### src/rtl/avl_cmd_pipe_if.sv
// Avalon-MM command/response bundle shared by the upstream bridge side and the
// controller side of avl_cmd_pipe.
interface avl_cmd_pipe_if #(
  parameter int DW = 32,
  parameter int AW = 28,
  parameter int BW = 6
);
  logic [AW-1:0]   address;
  logic [BW-1:0]   burstcount;
  logic [DW/8-1:0] byteenable;
  logic [DW-1:0]   writedata;
  logic            read;
  logic            write;
  logic            waitrequest;
  logic [DW-1:0]   readdata;
  logic            readdatavalid;

  modport master (
    output address, burstcount, byteenable, writedata, read, write,
    input  waitrequest, readdata, readdatavalid
  );

  modport slave (
    input  address, burstcount, byteenable, writedata, read, write,
    output waitrequest, readdata, readdatavalid
  );
endinterface

### src/rtl/avl_cmd_pipe.sv
// Avalon-MM pipeline stage: 2-entry skid-buffered command path, read-beat credit
// gate, in-order response path. AVL_CMD_PIPE_RSP_REG_EN registers the response path.
module avl_cmd_pipe #(
  parameter int DW          = 32,
  parameter int AW          = 28,
  parameter int BW          = 6,
  parameter int MAX_PENDING = 32
) (
  input  logic            wb_clk_i,
  input  logic            wb_rst_n_i,
  avl_cmd_pipe_if.slave   s,
  avl_cmd_pipe_if.master  m,
  output logic            rsp_overflow_o
);
  localparam int BEW = DW / 8;
  localparam int PW  = $clog2(MAX_PENDING + 1);
  localparam int SW  = ((PW > BW) ? PW : BW) + 1;

  typedef struct packed {
    logic [AW-1:0]  address;
    logic [BW-1:0]  burstcount;
    logic [BEW-1:0] byteenable;
    logic [DW-1:0]  writedata;
    logic           read;
    logic           write;
  } cmd_t;

  cmd_t          up_cmd;
  cmd_t          main_reg;
  cmd_t          skid_reg;
  logic          main_valid_reg;
  logic          skid_valid_reg;
  logic [PW-1:0] pending_reg;
  logic [PW-1:0] pending_next;
  logic          accept;
  logic          drain;
  logic          credit_ok;
  logic          rd_issue;
  logic          rd_return;
  logic [SW-1:0] inc_beats;

  always_comb begin
    up_cmd            = '0;
    up_cmd.address    = s.address;
    up_cmd.burstcount = s.burstcount;
    up_cmd.byteenable = s.byteenable;
    up_cmd.writedata  = s.writedata;
    up_cmd.read       = s.read;
    up_cmd.write      = s.write;
  end

  // The skid entry is only ever valid while main is occupied, so waitrequest
  // can come straight from a flop.
  assign s.waitrequest = skid_valid_reg;
  assign accept        = (s.read | s.write) & ~skid_valid_reg;

  assign credit_ok    = (SW'(pending_reg) + SW'(main_reg.burstcount)) <= SW'(MAX_PENDING);
  assign m.address    = main_reg.address;
  assign m.burstcount = main_reg.burstcount;
  assign m.byteenable = main_reg.byteenable;
  assign m.writedata  = main_reg.writedata;
  assign m.write      = main_valid_reg & main_reg.write;
  assign m.read       = main_valid_reg & main_reg.read & credit_ok;
  assign drain        = (m.read | m.write) & ~m.waitrequest;

  always_ff @(posedge wb_clk_i or negedge wb_rst_n_i) begin
    if (!wb_rst_n_i) begin
      main_reg       <= '0;
      skid_reg       <= '0;
      main_valid_reg <= 1'b0;
      skid_valid_reg <= 1'b0;
    end else begin
      if (drain || !main_valid_reg) begin
        if (skid_valid_reg) begin
          main_reg       <= skid_reg;
          main_valid_reg <= 1'b1;
        end else if (accept) begin
          main_reg       <= up_cmd;
          main_valid_reg <= 1'b1;
        end else begin
          main_valid_reg <= 1'b0;
        end
      end
      if (accept && main_valid_reg && !drain) begin
        skid_reg       <= up_cmd;
        skid_valid_reg <= 1'b1;
      end else if (drain) begin
        skid_valid_reg <= 1'b0;
      end
    end
  end

  // Returned beats with nothing outstanding are not counted, only flagged.
  assign rd_issue     = m.read & ~m.waitrequest;
  assign rd_return    = m.readdatavalid & (pending_reg != '0);
  assign inc_beats    = rd_issue ? SW'(main_reg.burstcount) : '0;
  assign pending_next = PW'(SW'(pending_reg) + inc_beats - SW'(rd_return));

  always_ff @(posedge wb_clk_i or negedge wb_rst_n_i) begin
    if (!wb_rst_n_i) begin
      pending_reg    <= '0;
      rsp_overflow_o <= 1'b0;
    end else begin
      pending_reg <= pending_next;
      if (m.readdatavalid && (pending_reg == '0)) begin
        rsp_overflow_o <= 1'b1;
      end
    end
  end

`ifdef AVL_CMD_PIPE_RSP_REG_EN
  logic          rsp_valid_reg;
  logic [DW-1:0] rsp_data_reg;

  always_ff @(posedge wb_clk_i or negedge wb_rst_n_i) begin
    if (!wb_rst_n_i) begin
      rsp_valid_reg <= 1'b0;
      rsp_data_reg  <= '0;
    end else begin
      rsp_valid_reg <= m.readdatavalid;
      if (m.readdatavalid) begin
        rsp_data_reg <= m.readdata;
      end
    end
  end

  assign s.readdatavalid = rsp_valid_reg;
  assign s.readdata      = rsp_data_reg;
`else
  assign s.readdatavalid = m.readdatavalid;
  assign s.readdata      = m.readdata;
`endif
endmodule
### src/flat_wrapper.sv
// flat-port wrapper written by rule: the top's interface ports become plain ports
module avl_cmd_pipe_flat 
#(
  parameter int DW          = 32,
  parameter int AW          = 28,
  parameter int BW          = 6,
  parameter int MAX_PENDING = 32
)
  (wb_clk_i, wb_rst_n_i, rsp_overflow_o, s_address, s_burstcount, s_byteenable, s_writedata, s_read, s_write, s_waitrequest, s_readdata, s_readdatavalid, m_address, m_burstcount, m_byteenable, m_writedata, m_read, m_write, m_waitrequest, m_readdata, m_readdatavalid);
  avl_cmd_pipe_if #(.DW(DW), .AW(AW), .BW(BW)) s_i ();
  avl_cmd_pipe_if #(.DW(DW), .AW(AW), .BW(BW)) m_i ();
  input  logic wb_clk_i;
  input  logic wb_rst_n_i;
  output logic rsp_overflow_o;
  input wire logic [$bits(s_i.address)-1:0] s_address;
  input wire logic [$bits(s_i.burstcount)-1:0] s_burstcount;
  input wire logic [$bits(s_i.byteenable)-1:0] s_byteenable;
  input wire logic [$bits(s_i.writedata)-1:0] s_writedata;
  input wire logic [$bits(s_i.read)-1:0] s_read;
  input wire logic [$bits(s_i.write)-1:0] s_write;
  output wire logic [$bits(s_i.waitrequest)-1:0] s_waitrequest;
  output wire logic [$bits(s_i.readdata)-1:0] s_readdata;
  output wire logic [$bits(s_i.readdatavalid)-1:0] s_readdatavalid;
  output wire logic [$bits(m_i.address)-1:0] m_address;
  output wire logic [$bits(m_i.burstcount)-1:0] m_burstcount;
  output wire logic [$bits(m_i.byteenable)-1:0] m_byteenable;
  output wire logic [$bits(m_i.writedata)-1:0] m_writedata;
  output wire logic [$bits(m_i.read)-1:0] m_read;
  output wire logic [$bits(m_i.write)-1:0] m_write;
  input wire logic [$bits(m_i.waitrequest)-1:0] m_waitrequest;
  input wire logic [$bits(m_i.readdata)-1:0] m_readdata;
  input wire logic [$bits(m_i.readdatavalid)-1:0] m_readdatavalid;
  assign s_i.address = s_address;
  assign s_i.burstcount = s_burstcount;
  assign s_i.byteenable = s_byteenable;
  assign s_i.writedata = s_writedata;
  assign s_i.read = s_read;
  assign s_i.write = s_write;
  assign s_waitrequest = s_i.waitrequest;
  assign s_readdata = s_i.readdata;
  assign s_readdatavalid = s_i.readdatavalid;
  assign m_address = m_i.address;
  assign m_burstcount = m_i.burstcount;
  assign m_byteenable = m_i.byteenable;
  assign m_writedata = m_i.writedata;
  assign m_read = m_i.read;
  assign m_write = m_i.write;
  assign m_i.waitrequest = m_waitrequest;
  assign m_i.readdata = m_readdata;
  assign m_i.readdatavalid = m_readdatavalid;
  avl_cmd_pipe #(.DW(DW), .AW(AW), .BW(BW), .MAX_PENDING(MAX_PENDING)) u_core (.wb_clk_i(wb_clk_i), .wb_rst_n_i(wb_rst_n_i), .s(s_i), .m(m_i), .rsp_overflow_o(rsp_overflow_o));
endmodule
### config.mk
export PLATFORM = ihp-sg13g2
export DESIGN_NAME = avl_cmd_pipe_flat
export DESIGN_NICKNAME = d
export VERILOG_FILES = /design/src/rtl/avl_cmd_pipe_if.sv /design/src/rtl/avl_cmd_pipe.sv /design/src/flat_wrapper.sv
export SDC_FILE = /design/constraint.sdc
export NUM_CORES = 1
export LEC_CHECK = 0
export BUFFER_PORTS_ARGS = -buffer_cell sg13g2_buf_2
export CAP_MARGIN = 10
export CORE_MARGIN = 20
export CORE_UTILIZATION = 49
export DETAILED_ROUTE_END_ITERATION = 6
export GPL_TIMING_DRIVEN = 0
export PLACE_DENSITY = 0.88
export SLEW_MARGIN = 15
export SYNTH_ARGS = -nofsm -noshare
export SYNTH_HDL_FRONTEND = slang
export SYNTH_SLANG_ARGS = --single-unit
### constraint.sdc
create_clock -name wb_clk_i -period 1.9 [get_ports wb_clk_i]
set_input_delay 0.285 -clock wb_clk_i [delete_from_list [all_inputs] [get_ports wb_clk_i]]
set_output_delay 0.285 -clock wb_clk_i [all_outputs]
set_load 0.005 [all_outputs]
==> results of run 1 <==
-- path summary, 6_finish.rpt --
kind	slack, ps	end	cells past startpoint
worst max-delay path	-230	u_core.skid_reg[57]$_DFFE_PN0P_	17
worst min-delay path	110	u_core.skid_reg[54]$_DFFE_PN0P_	2
worst max register to register	-230	u_core.skid_reg[57]$_DFFE_PN0P_	17
worst min register to register	290	u_core.rsp_overflow_o$_DFFE_PN0P_	1
max in group asynchronous	710	u_core.m.writedata[16]$_DFFE_PN0P_	6
min in group asynchronous	420	u_core.skid_reg[55]$_DFFE_PN0P_	3
-- placed cells by master (no fill, tap or decap), types with 18 or more instances in the layout --
cell	instances
buf_2	188
nor2_1	18
dfrbpq_1	147
mux2_1	176
mux2_2	38
inv_1	20
buf_16	50
buf_1	184
buf_8	51
o21ai_1	22
-- what timing repair did --
item / in CTS / in global routing
setup buffers: 45 / 13
setup endpoints to repair: 152 / 152
pin swaps: 25 / 16
gates cloned: 0 / 0
hold buffers: 0 / 0
resized for setup: 112 / 19
-- stage by stage --
step	setup WS (ps)	std cells	power (mW)	cell area [sq um]
finish	-229	1015	18.7	19700
global route	-361	1015	19.5	19700
CTS	-195	1004	18.4	19400
detailed placement	-1180	912	13.6	16700
global placement	-477	851	13.2	16300
floorplan	79.5	669	11.8	14600
-- cell families after synthesis --
| kind of cell | Yosys count |
|---|---|
| multiplexers | 214 |
| buffers and inverters | 159 |
| flip-flops | 153 |
| AND/OR/NAND/NOR | 75 |
| AO/OA/AOI/OAI | 57 |
| XOR/XNOR | 11 |
-- power by group through the flow --
stage / Combinational, mW / Sequential [mW] / Clock [mW]
after CTS: 7.51 / 7.25 / 3.64
final: 7.80 / 7.24 / 3.61
after detailed placement: 6.40 / 7.24 / 0
after floorplan: 4.71 / 7.06 / 0
after global placement: 6.00 / 7.23 / 0
after global routing: 8.34 / 7.38 / 3.80
-- per-layer routing --
metal | wire [um] | vias to the layer above | part of all wire | global-route usage
Metal1 | - | 3046 | - | -
Metal4 | 826 | 2 | 0.026 | 0.000888
Metal5 | 1 | - | 0.000032 | 0
Metal3 | 14200 | 137 | 0.45 | 0.148
Metal2 | 16500 | 2704 | 0.52 | 0.230
-- layout make-up --
type | count | area [sq um] | area share
Sequential cell | 153 | 7510 | 0.381
Multi-Input combinational cell | 357 | 5400 | 0.274
Timing Repair Buffer | 295 | 3480 | 0.177
Buffer | 138 | 1650 | 0.0841
Clock buffer | 49 | 1500 | 0.0764
Inverter | 16 | 92.5 | 0.00470
Clock inverter | 7 | 38.1 | 0.00194
==> flow_metrics.tcl, run 1 <==
set metrics [dict create \
    place_congestion 0.611 \
    synth-compound-area-share 0.0400 \
    violations "fanout limit, setup timing" \
    arrival_ps 2390 \
    p_switching_mw 4.41 \
    rows 44 \
    ys_ff_latch 153 \
    yosysMostFrequentCell "mux2_1" \
    ir_worst_vdd_mv 8.84 \
    drt-pass1-iter-count 6 \
    cts.sinks 153 \
    crit_path_start "u_core.pending_reg[2]$_DFF_PN0_" \
    path_cells "buf_8 > buf_4 > nor2_1 > or3_1 > a221oi_1 > o21ai_1 > and2_2 > nand2_2 > a21oi_2 > o21ai_1 > buf_4 > or3_2 > buf_16 > buf_16 > buf_16 > buf_16 > mux2_1" \
    synth_top_cell_by_area "dfrbpq_1" \
    crit_buf_inv 7 \
    fanout_violations 1 \
    avgSynthCellArea_sq_um 21.8 \
    placement.io_buffers 182 \
    cts.clk_slew.worst_paths_ps 30 \
    synth-xor-area-share 0.0109 \
    via_per_inst 5.80 \
    max_stage_delay_ps 240 \
    path_delay_family "buffers and inverters" \
    die_area_sq_mm 0.0452 \
    r2r-start "u_core.pending_reg[2]$_DFF_PN0_" \
    synth_area_sq_mm 0.0146 \
    intPower_mw 14.2 \
    netlist_instances 669 \
    critPathMaxFanout 8 \
    area_growth_pct 34.8 \
    root_buffer "buf_8" \
    fillers 1221 \
    cts_buffers 49 \
    initial_utilization 0.510 \
    synth_commonest_cells "176 x mux2_1, 153 x dfrbpq_1, 113 x buf_1" \
    crit_path_start_kind "register" \
    die_width_um 213 \
    syn-num-nets 777 \
    synth-simple-area-share 0.0456 \
    ant_nets 0 \
    synthMuxAreaShare 0.271 \
    outcome "complete, but fails checks" \
    grt_antenna_before_repair 0 \
    hold_ws_ps 109 \
    p_per_area_mw_per_mm2 948 \
    post-route-period-util 1.12 \
    maxCapViolCount 0 \
    cts_max_level 5 \
    finalSetupViolCount 149 \
    rsz0062_at_grt "yes" \
    grt_pass1_vias 6278 \
    fin_nets 1118 \
    p_seq_frac 0.388 \
    clock_latency_ps 380 \
    seq_area_frac_synth 0.513 \
    netlist_top_cells_area "dfrbpq_1 51%, mux2_1 22%, buf_1 5.6%, mux2_2 5.2%, buf_16 2.8%" \
    ios 215 \
    utilization 0.687 \
    path_class "reg2reg" \
    grt_usage 0.0924 \
    setup.worst_path.end_class "register" \
    crit_top_cell "buf_16" \
    num_antenna_cells 0 \
    gr-total-overflow 0 \
    tritoncts "done" \
    min_from "s_address[10]" \
    critPathRequiredTime_ps 2160 \
    yosysWarnings 1 \
    grt_max_degree 17 \
    finalMaxSlewViolations 0 \
    drt-total-wl_um 31600 \
    core_area_sq_mm 0.0287 \
    min_period_ps 2130 \
    p_leak_nw 771 \
    vias 5889 \
    wl_per_cell_um 31.1 \
    pwr-share-comb 0.418 \
    timing.slew.headroom 0.884 \
    worst_slack_ps -229 \
    die_h_um 213 \
    cpMaxStageDelayCell "a221oi_1" \
    ys.flop_type "dfrbpq_1" \
    synth_comb_area_leader "multiplexers" \
    tightest_slew_ps 290 \
    fmax_mhz 470 \
    drive_above_1_share 0.354 \
    pwr-share-clk 0.193 \
    swShare 0.236 \
    timing.final.hold_violations 0 \
    hold_path.class "in2reg" \
    drt_iter0_drc 257 \
    synth.top_cell.area_share 0.513 \
    grt_first_pass_wirelength_um 47400 \
    nWellTaps 0 \
    dp_hpwl_um 23800 \
    largest_reg_flops 72 \
    cts_buffer_depth 3 \
    yosysUniqueCellTypes 37 \
    tns_ps -26270 \
    skew_ps 19.1 \
    drcViolationCount 0 \
]
Power figures use the tool's default switching activity.
==> run 2: changes to the inputs <==
--- a/config.mk
+++ b/config.mk
@@ -5,13 +5,14 @@
 export SDC_FILE = /design/constraint.sdc
 export NUM_CORES = 1
 export LEC_CHECK = 0
+export ABC_AREA = 1
 export BUFFER_PORTS_ARGS = -buffer_cell sg13g2_buf_2
 export CAP_MARGIN = 10
 export CORE_MARGIN = 20
 export CORE_UTILIZATION = 49
 export DETAILED_ROUTE_END_ITERATION = 6
 export GPL_TIMING_DRIVEN = 0
-export PLACE_DENSITY = 0.88
+export PLACE_DENSITY = 0.89
 export SLEW_MARGIN = 15
 export SYNTH_ARGS = -nofsm -noshare
 export SYNTH_HDL_FRONTEND = slang
==> flow_metrics.tcl, run 2 <==
set metrics [dict create \
    place_congestion 0.559 \
    critPathMaxFanout 7 \
    yosysUniqueCellTypes 28 \
    finalPower_mw 18.5 \
    num_antenna_cells 0 \
    placement.io_buffers 182 \
    min_period_ps 2010 \
    drcViolationCount 0 \
    synth_commonest_cells "153 x dfrbpq_1, 119 x buf_1, 87 x inv_1" \
    seq_area_sq_mm 0.00750 \
    fin_cells 1183 \
    vias 6664 \
    setup.worst_path.end_class "register" \
    cts_max_level 5 \
    synth.top_cell.area_share 0.546 \
    initial_utilization 0.506 \
    ys_ff_latch 153 \
    yosysWarnings 1 \
    wl_per_cell_um 29.0 \
    worst_slack_ps -110 \
    cts.sinks 153 \
    maxCapViolCount 0 \
    root_buffer "buf_8" \
    gr-total-overflow 0 \
    timing.slew.headroom 0.897 \
    syn-num-nets 936 \
    mostFrequentLayoutCell "buf_1" \
    cts_buffer_depth 3 \
    timing.reg2reg.setup_slack_ps -110 \
    dp_cells 1074 \
    finalMaxSlewViolations 0 \
    clock_latency_ps 370 \
    rows 43 \
    r2r-start "u_core.pending_reg[0]$_DFF_PN0_" \
    fanout_violations 1 \
    hold_ws_ps 95.7 \
    crit_path_start "u_core.pending_reg[0]$_DFF_PN0_" \
    path_class "reg2reg" \
    drt_iter0_drc 378 \
    tritoncts "done" \
    die_h_um 207 \
    grt_antenna_before_repair 0 \
    grt_first_pass_wirelength_um 49400 \
    nWellTaps 0 \
    drive_above_1_share 0.317 \
    grt_usage 0.102 \
    fin_nets 1286 \
    worstReg2RegEnd "u_core.pending_reg[5]$_DFF_PN0_" \
    rsz0062_at_grt "yes" \
    ys.flop_type "dfrbpq_1" \
    skew_ps 12.2 \
    ir_worst_vdd_mv 10.2 \
    crit_path_start_kind "register" \
    fmax_mhz 498 \
    area_growth_pct 40.8 \
    critPathRequiredTime_ps 2140 \
    grt_pass1_vias 6829 \
    finalSetupViolCount 124 \
    hold_path.class "in2reg" \
    synth_area_sq_mm 0.0137 \
    seq_area_frac_synth 0.546 \
    ios 215 \
    p_leak_nw 685 \
    synth_top_cell_by_area "dfrbpq_1" \
    tightest_slew_ps 258 \
    largest_reg_flops 72 \
    timing.final.hold_violations 0 \
    avgSynthCellArea_sq_um 16.6 \
    drt-total-wl_um 34300 \
    mostFrequentLayoutCells "204 x buf_1, 189 x buf_2, 149 x dfrbpq_1, 93 x inv_1, 82 x nand2_1" \
    ant_nets 0 \
    grt_max_degree 17 \
    dp_hpwl_um 24800 \
    outcome "complete, but fails checks" \
    violations "fanout limit, setup timing" \
    cts_buffers 49 \
    yosysMostFrequentCell "dfrbpq_1" \
    netlist_top_cells_area "dfrbpq_1 55%, mux2_1 9.3%, buf_1 6.3%, o21ai_1 5.3%, a21oi_1 5.0%" \
    post-route-period-util 1.06 \
    netlist_instances 828 \
    via_per_inst 5.63 \
    fillers 1172 \
    die_width_um 207 \
    arrival_ps 2250 \
    die_area_sq_mm 0.0430 \
    core_area_sq_mm 0.0272 \
    crit_end "u_core.pending_reg[5]$_DFF_PN0_" \
    cts.clk_slew.worst_paths_ps 30 \
    p_per_area_mw_per_mm2 958 \
    multiInputGateArea_sq_mm 0.00481 \
    drt-pass1-iter-count 4 \
    r2r_cells 20 \
]
-- run 2: changes by cell type after synthesis, moves of 8 or more --
cell / before / now
buf_16: 9 / 0
o21ai_1: 22 / 80
mux2_1: 176 / 70
nand2_2: 1 / 16
nor2_1: 19 / 76
a21oi_1: 15 / 76
buf_2: 1 / 9
a22oi_1: 9 / 1
nand2_1: 17 / 85
inv_1: 13 / 87
mux2_2: 38 / 0
-- run 2: final cells by class --
cell class | instances | share of cell area
multi-input cells | 444 | 0.249
clock inverters | 7 | 0.00197
repair buffers | 300 | 0.175
flip-flops and latches | 153 | 0.388
plain buffers | 142 | 0.0829
clock buffers | 49 | 0.0778
inverters | 88 | 0.0250
-- run 2: power breakdown --
group	switching [mW]	internal, mW	total [mW]
Clock	1.12	2.50	3.63
Combinational	3.30	4.34	7.64
Sequential	0.567	6.67	7.24
-- run 2: stage by stage --
step	setup TNS, ps	area (sq um)	setup slack (ps)	utilization
floorplan	0	13700	192	-
global placement	-78800	15400	-511	0.566
detailed placement	-75650	15800	-794	0.584
CTS	-1650	18300	-49.4	0.675
global route	-24200	19300	-236	0.712
finish	-4770	19300	-110	0.712
-- run 2: worst min path at each step --
stage	startpoint	to	slack, ps	depth (start not counted)
after global routing	s_writedata[9]	u_core.skid_reg[11]$_DFFE_PN0P_	50	3
after floorplan	u_core.rsp_overflow_o$_DFFE_PN0P_	u_core.rsp_overflow_o$_DFFE_PN0P_	270	1
final	s_writedata[14]	u_core.skid_reg[16]$_DFFE_PN0P_	100	3
after detailed placement	u_core.rsp_overflow_o$_DFFE_PN0P_	u_core.rsp_overflow_o$_DFFE_PN0P_	270	1
after CTS	s_writedata[10]	u_core.skid_reg[12]$_DFFE_PN0P_	80	3
after global placement	u_core.rsp_overflow_o$_DFFE_PN0P_	u_core.rsp_overflow_o$_DFFE_PN0P_	270	1
-- run 2: logic make-up after synthesis --
group | count (synthesis) | synth area share
AO/OA/AOI/OAI | 165 | 0.112
XOR/XNOR | 11 | 0.0116
buffers and inverters | 231 | 0.125
flip-flops | 153 | 0.546
multiplexers | 70 | 0.0925
AND/OR/NAND/NOR | 198 | 0.113
-- run 2: per-layer routing --
metal / vias up / track usage / wire, um
Metal5: - / 0 / 0
Metal1: 3396 / - / -
Metal4: 0 / 0.000209 / 1040
Metal2: 3108 / 0.265 / 19000
Metal3: 160 / 0.155 / 14200
-- run 2: critical path: stages (launching register included) --
cell and delay [ps]:
dfrbpq_2 200, nand2_2 50, o21ai_1 180, nand2_2 90, nand2_2 40, nand2_2 70
nand2_2 40, nand2_2 90, nand2_2 50, nand2_2 60, nand2_2 50, nand2_2 70
nor2_2 80, buf_4 140, a21o_1 160, o21ai_1 90, xor2_1 150, nand2_2 80
nand2_2 60, nand2_2 70, a21oi_2 70
-- run 2: what timing repair did --
item / in CTS / in global routing
pin swaps: 27 / 24
hold buffers: 0 / 0
setup buffers: 37 / 28
gates resized for setup: 108 / 79
endpoints found under the setup margin: 143 / 142
==> run 3: changes to the inputs <==
--- a/config.mk
+++ b/config.mk
@@ -13,6 +13,7 @@
 export DETAILED_ROUTE_END_ITERATION = 6
 export GPL_TIMING_DRIVEN = 0
 export PLACE_DENSITY = 0.89
+export SKIP_LAST_GASP = 1
 export SLEW_MARGIN = 15
 export SYNTH_ARGS = -nofsm -noshare
 export SYNTH_HDL_FRONTEND = slang
==> flow_metrics.tcl, run 3 (synthesis gave the netlist of run 2 again) <==
set metrics [dict create \
    die_h_um 207 \
    crit_buf_inv 1 \
    via_per_inst 5.64 \
    max_stage_delay_ps 190 \
    root_buffer "buf_8" \
    crit_path_start_kind "register" \
    drt-pass1-iter-count 4 \
    crit_top_cell "nand2_2" \
    fin_nets 1286 \
    area_growth_pct 40.7 \
    timing.slew.headroom 0.898 \
    core_area_sq_mm 0.0272 \
    place_congestion 0.559 \
    rows 43 \
    skew_ps 13.7 \
    p_per_area_mw_per_mm2 957 \
    critPathMaxFanout 7 \
    outcome "complete, but fails checks" \
    cpMaxStageDelayCell "dfrbpq_2" \
    worstReg2RegEnd "u_core.pending_reg[5]$_DFF_PN0_" \
    ir_worst_vdd_mv 10.2 \
    die_area_sq_mm 0.0430 \
    timing.reg2reg.setup_slack_ps -90 \
    largest_reg_flops 72 \
    route.metal3.wl_um 14100 \
    worst_slack_ps -91.8 \
    path_depth 20 \
    hold_path_end "u_core.skid_reg[16]$_DFFE_PN0P_" \
    rsz0062_at_grt "yes" \
    min_period_ps 1990 \
    tns_ps -3740 \
    finalMaxSlewViolations 0 \
    wl_metal2_um 18900 \
    drt-total-wl_um 34100 \
    mostFrequentLayoutCells "205 x buf_1, 188 x buf_2, 149 x dfrbpq_1, 93 x inv_1, 82 x nand2_1" \
    wl_metal4_um 1110 \
    cts.clk_slew.worst_paths_ps 30 \
    grt_antenna_before_repair 0 \
    fmax_mhz 502 \
    finalPower_mw 18.5 \
    p_leak_nw 686 \
    grt_pass1_vias 6829 \
    dp_cells 1074 \
    cts.sinks 153 \
    violations "fanout limit, setup timing" \
    maxCapViolCount 0 \
    grt_first_pass_wirelength_um 49400 \
    arrival_ps 2240 \
    grt_max_degree 17 \
    tritoncts "done" \
    r2r_cells 20 \
    ant_nets 0 \
    path_cells "nand2_2 > o21ai_1 > nand2_2 > nand2_2 > nand2_2 > nand2_2 > nand2_2 > nand2_2 > nand2_2 > nand2_2 > nand2_2 > nor2_2 > buf_4 > a21o_1 > o21ai_1 > xor2_1 > nand2_2 > nand2_2 > nand2_2 > a21oi_2" \
    fanout_violations 1 \
    die_width_um 207 \
    grt_usage 0.102 \
    path_delay_family "simple AND/OR/NAND/NOR gates" \
    path_class "reg2reg" \
    gr-total-overflow 0 \
    cts_buffer_depth 3 \
    dp_hpwl_um 24800 \
    nWellTaps 0 \
    placement.io_buffers 182 \
    cts_buffers 49 \
    drt_iter0_drc 358 \
    num_antenna_cells 0 \
    wl_per_cell_um 28.8 \
    critPathRequiredTime_ps 2140 \
    vias 6671 \
    post-route-period-util 1.05 \
    ios 215 \
    min_from "s_writedata[14]" \
    hold_path.class "in2reg" \
    setup.worst_path.end_class "register" \
    r2r-start "u_core.pending_reg[0]$_DFF_PN0_" \
    drcViolationCount 0 \
    finalSetupViolCount 107 \
    timing.final.hold_violations 0 \
    fin_cells 1183 \
    mostFrequentLayoutCell "buf_1" \
    tightest_slew_ps 255 \
    clock_latency_ps 370 \
    initial_utilization 0.506 \
    whs_path_depth 3 \
    cts_max_level 5 \
    drive_above_1_share 0.315 \
]
run 3: changes by cell type in the layout (fill, tap and decap cells not counted):
cell,before,now
a21oi_1,27,28
buf_1,204,205
buf_2,189,188
a21oi_2,52,51
run 3: layout make-up:
type,count,area (sq um)
Buffer,142,1600
Clock buffer,49,1500
Clock inverter,7,38.1
Fill cell,1174,7830
Inverter,88,483
Multi-Input combinational cell,444,4810
Sequential cell,153,7500
Timing Repair Buffer,300,3380
run 3: layer usage:
metal   vias up  share of wire  track usage
Metal3      178           0.41        0.155
Metal2     3086           0.55        0.265
Metal1     3399              -            -
Metal5        -         0.0020            0
Metal4        8          0.032     0.000209
run 3: through the flow:
| stage | hold WS [ps] | utilization | setup slack, ps | instance area (sq um) |
|---|---|---|---|---|
| floorplan | 273 | - | 192 | 13700 |
| global placement | 275 | 0.566 | -511 | 15400 |
| detailed placement | 275 | 0.584 | -794 | 15800 |
| CTS | 78.0 | 0.675 | -49.4 | 18300 |
| global route | 47.2 | 0.712 | -237 | 19300 |
| finish | 94.9 | 0.712 | -91.8 | 19300 |
run 3: how the worst max path moves through the flow:
stage          slack (ps)                                from                              end
2_1_floorplan         190  u_core.m.burstcount[0]$_DFFE_PN0P_  u_core.pending_reg[5]$_DFF_PN0_
3_3_place_gp         -510                          wb_rst_n_i  u_core.pending_reg[2]$_DFF_PN0_
3_5_place_dp         -790     u_core.pending_reg[0]$_DFF_PN0_  u_core.skid_reg[48]$_DFFE_PN0P_
4_1_cts               -50     u_core.pending_reg[0]$_DFF_PN0_  u_core.skid_reg[48]$_DFFE_PN0P_
5_1_grt              -240     u_core.pending_reg[0]$_DFF_PN0_  u_core.skid_reg[26]$_DFFE_PN0P_
6_report              -90     u_core.pending_reg[0]$_DFF_PN0_  u_core.pending_reg[5]$_DFF_PN0_
run 3: worst reg2reg max path, stage delays in order (launching register included):
cell	delay (ps)
dfrbpq_2	190
nand2_2	50
o21ai_1	180
nand2_2	90
nand2_2	40
nand2_2	70
nand2_2	40
nand2_2	90
nand2_2	50
nand2_2	60
nand2_2	50
nand2_2	70
nor2_2	80
buf_4	140
a21o_1	160
o21ai_1	90
xor2_1	150
nand2_2	80
nand2_2	60
nand2_2	70
a21oi_2	70
run 3: timing repair:
action,CTS,global route
pin swaps,27,23
gates resized for setup,108,77
hold buffers,0,0
setup endpoints to repair,143,142
setup buffers,37,28
run 3: where the power goes:
group          switching, mW  internal [mW]
Sequential             0.563           6.67
Combinational           3.28           4.34
Clock                   1.13           2.51
Total                   4.97           13.5
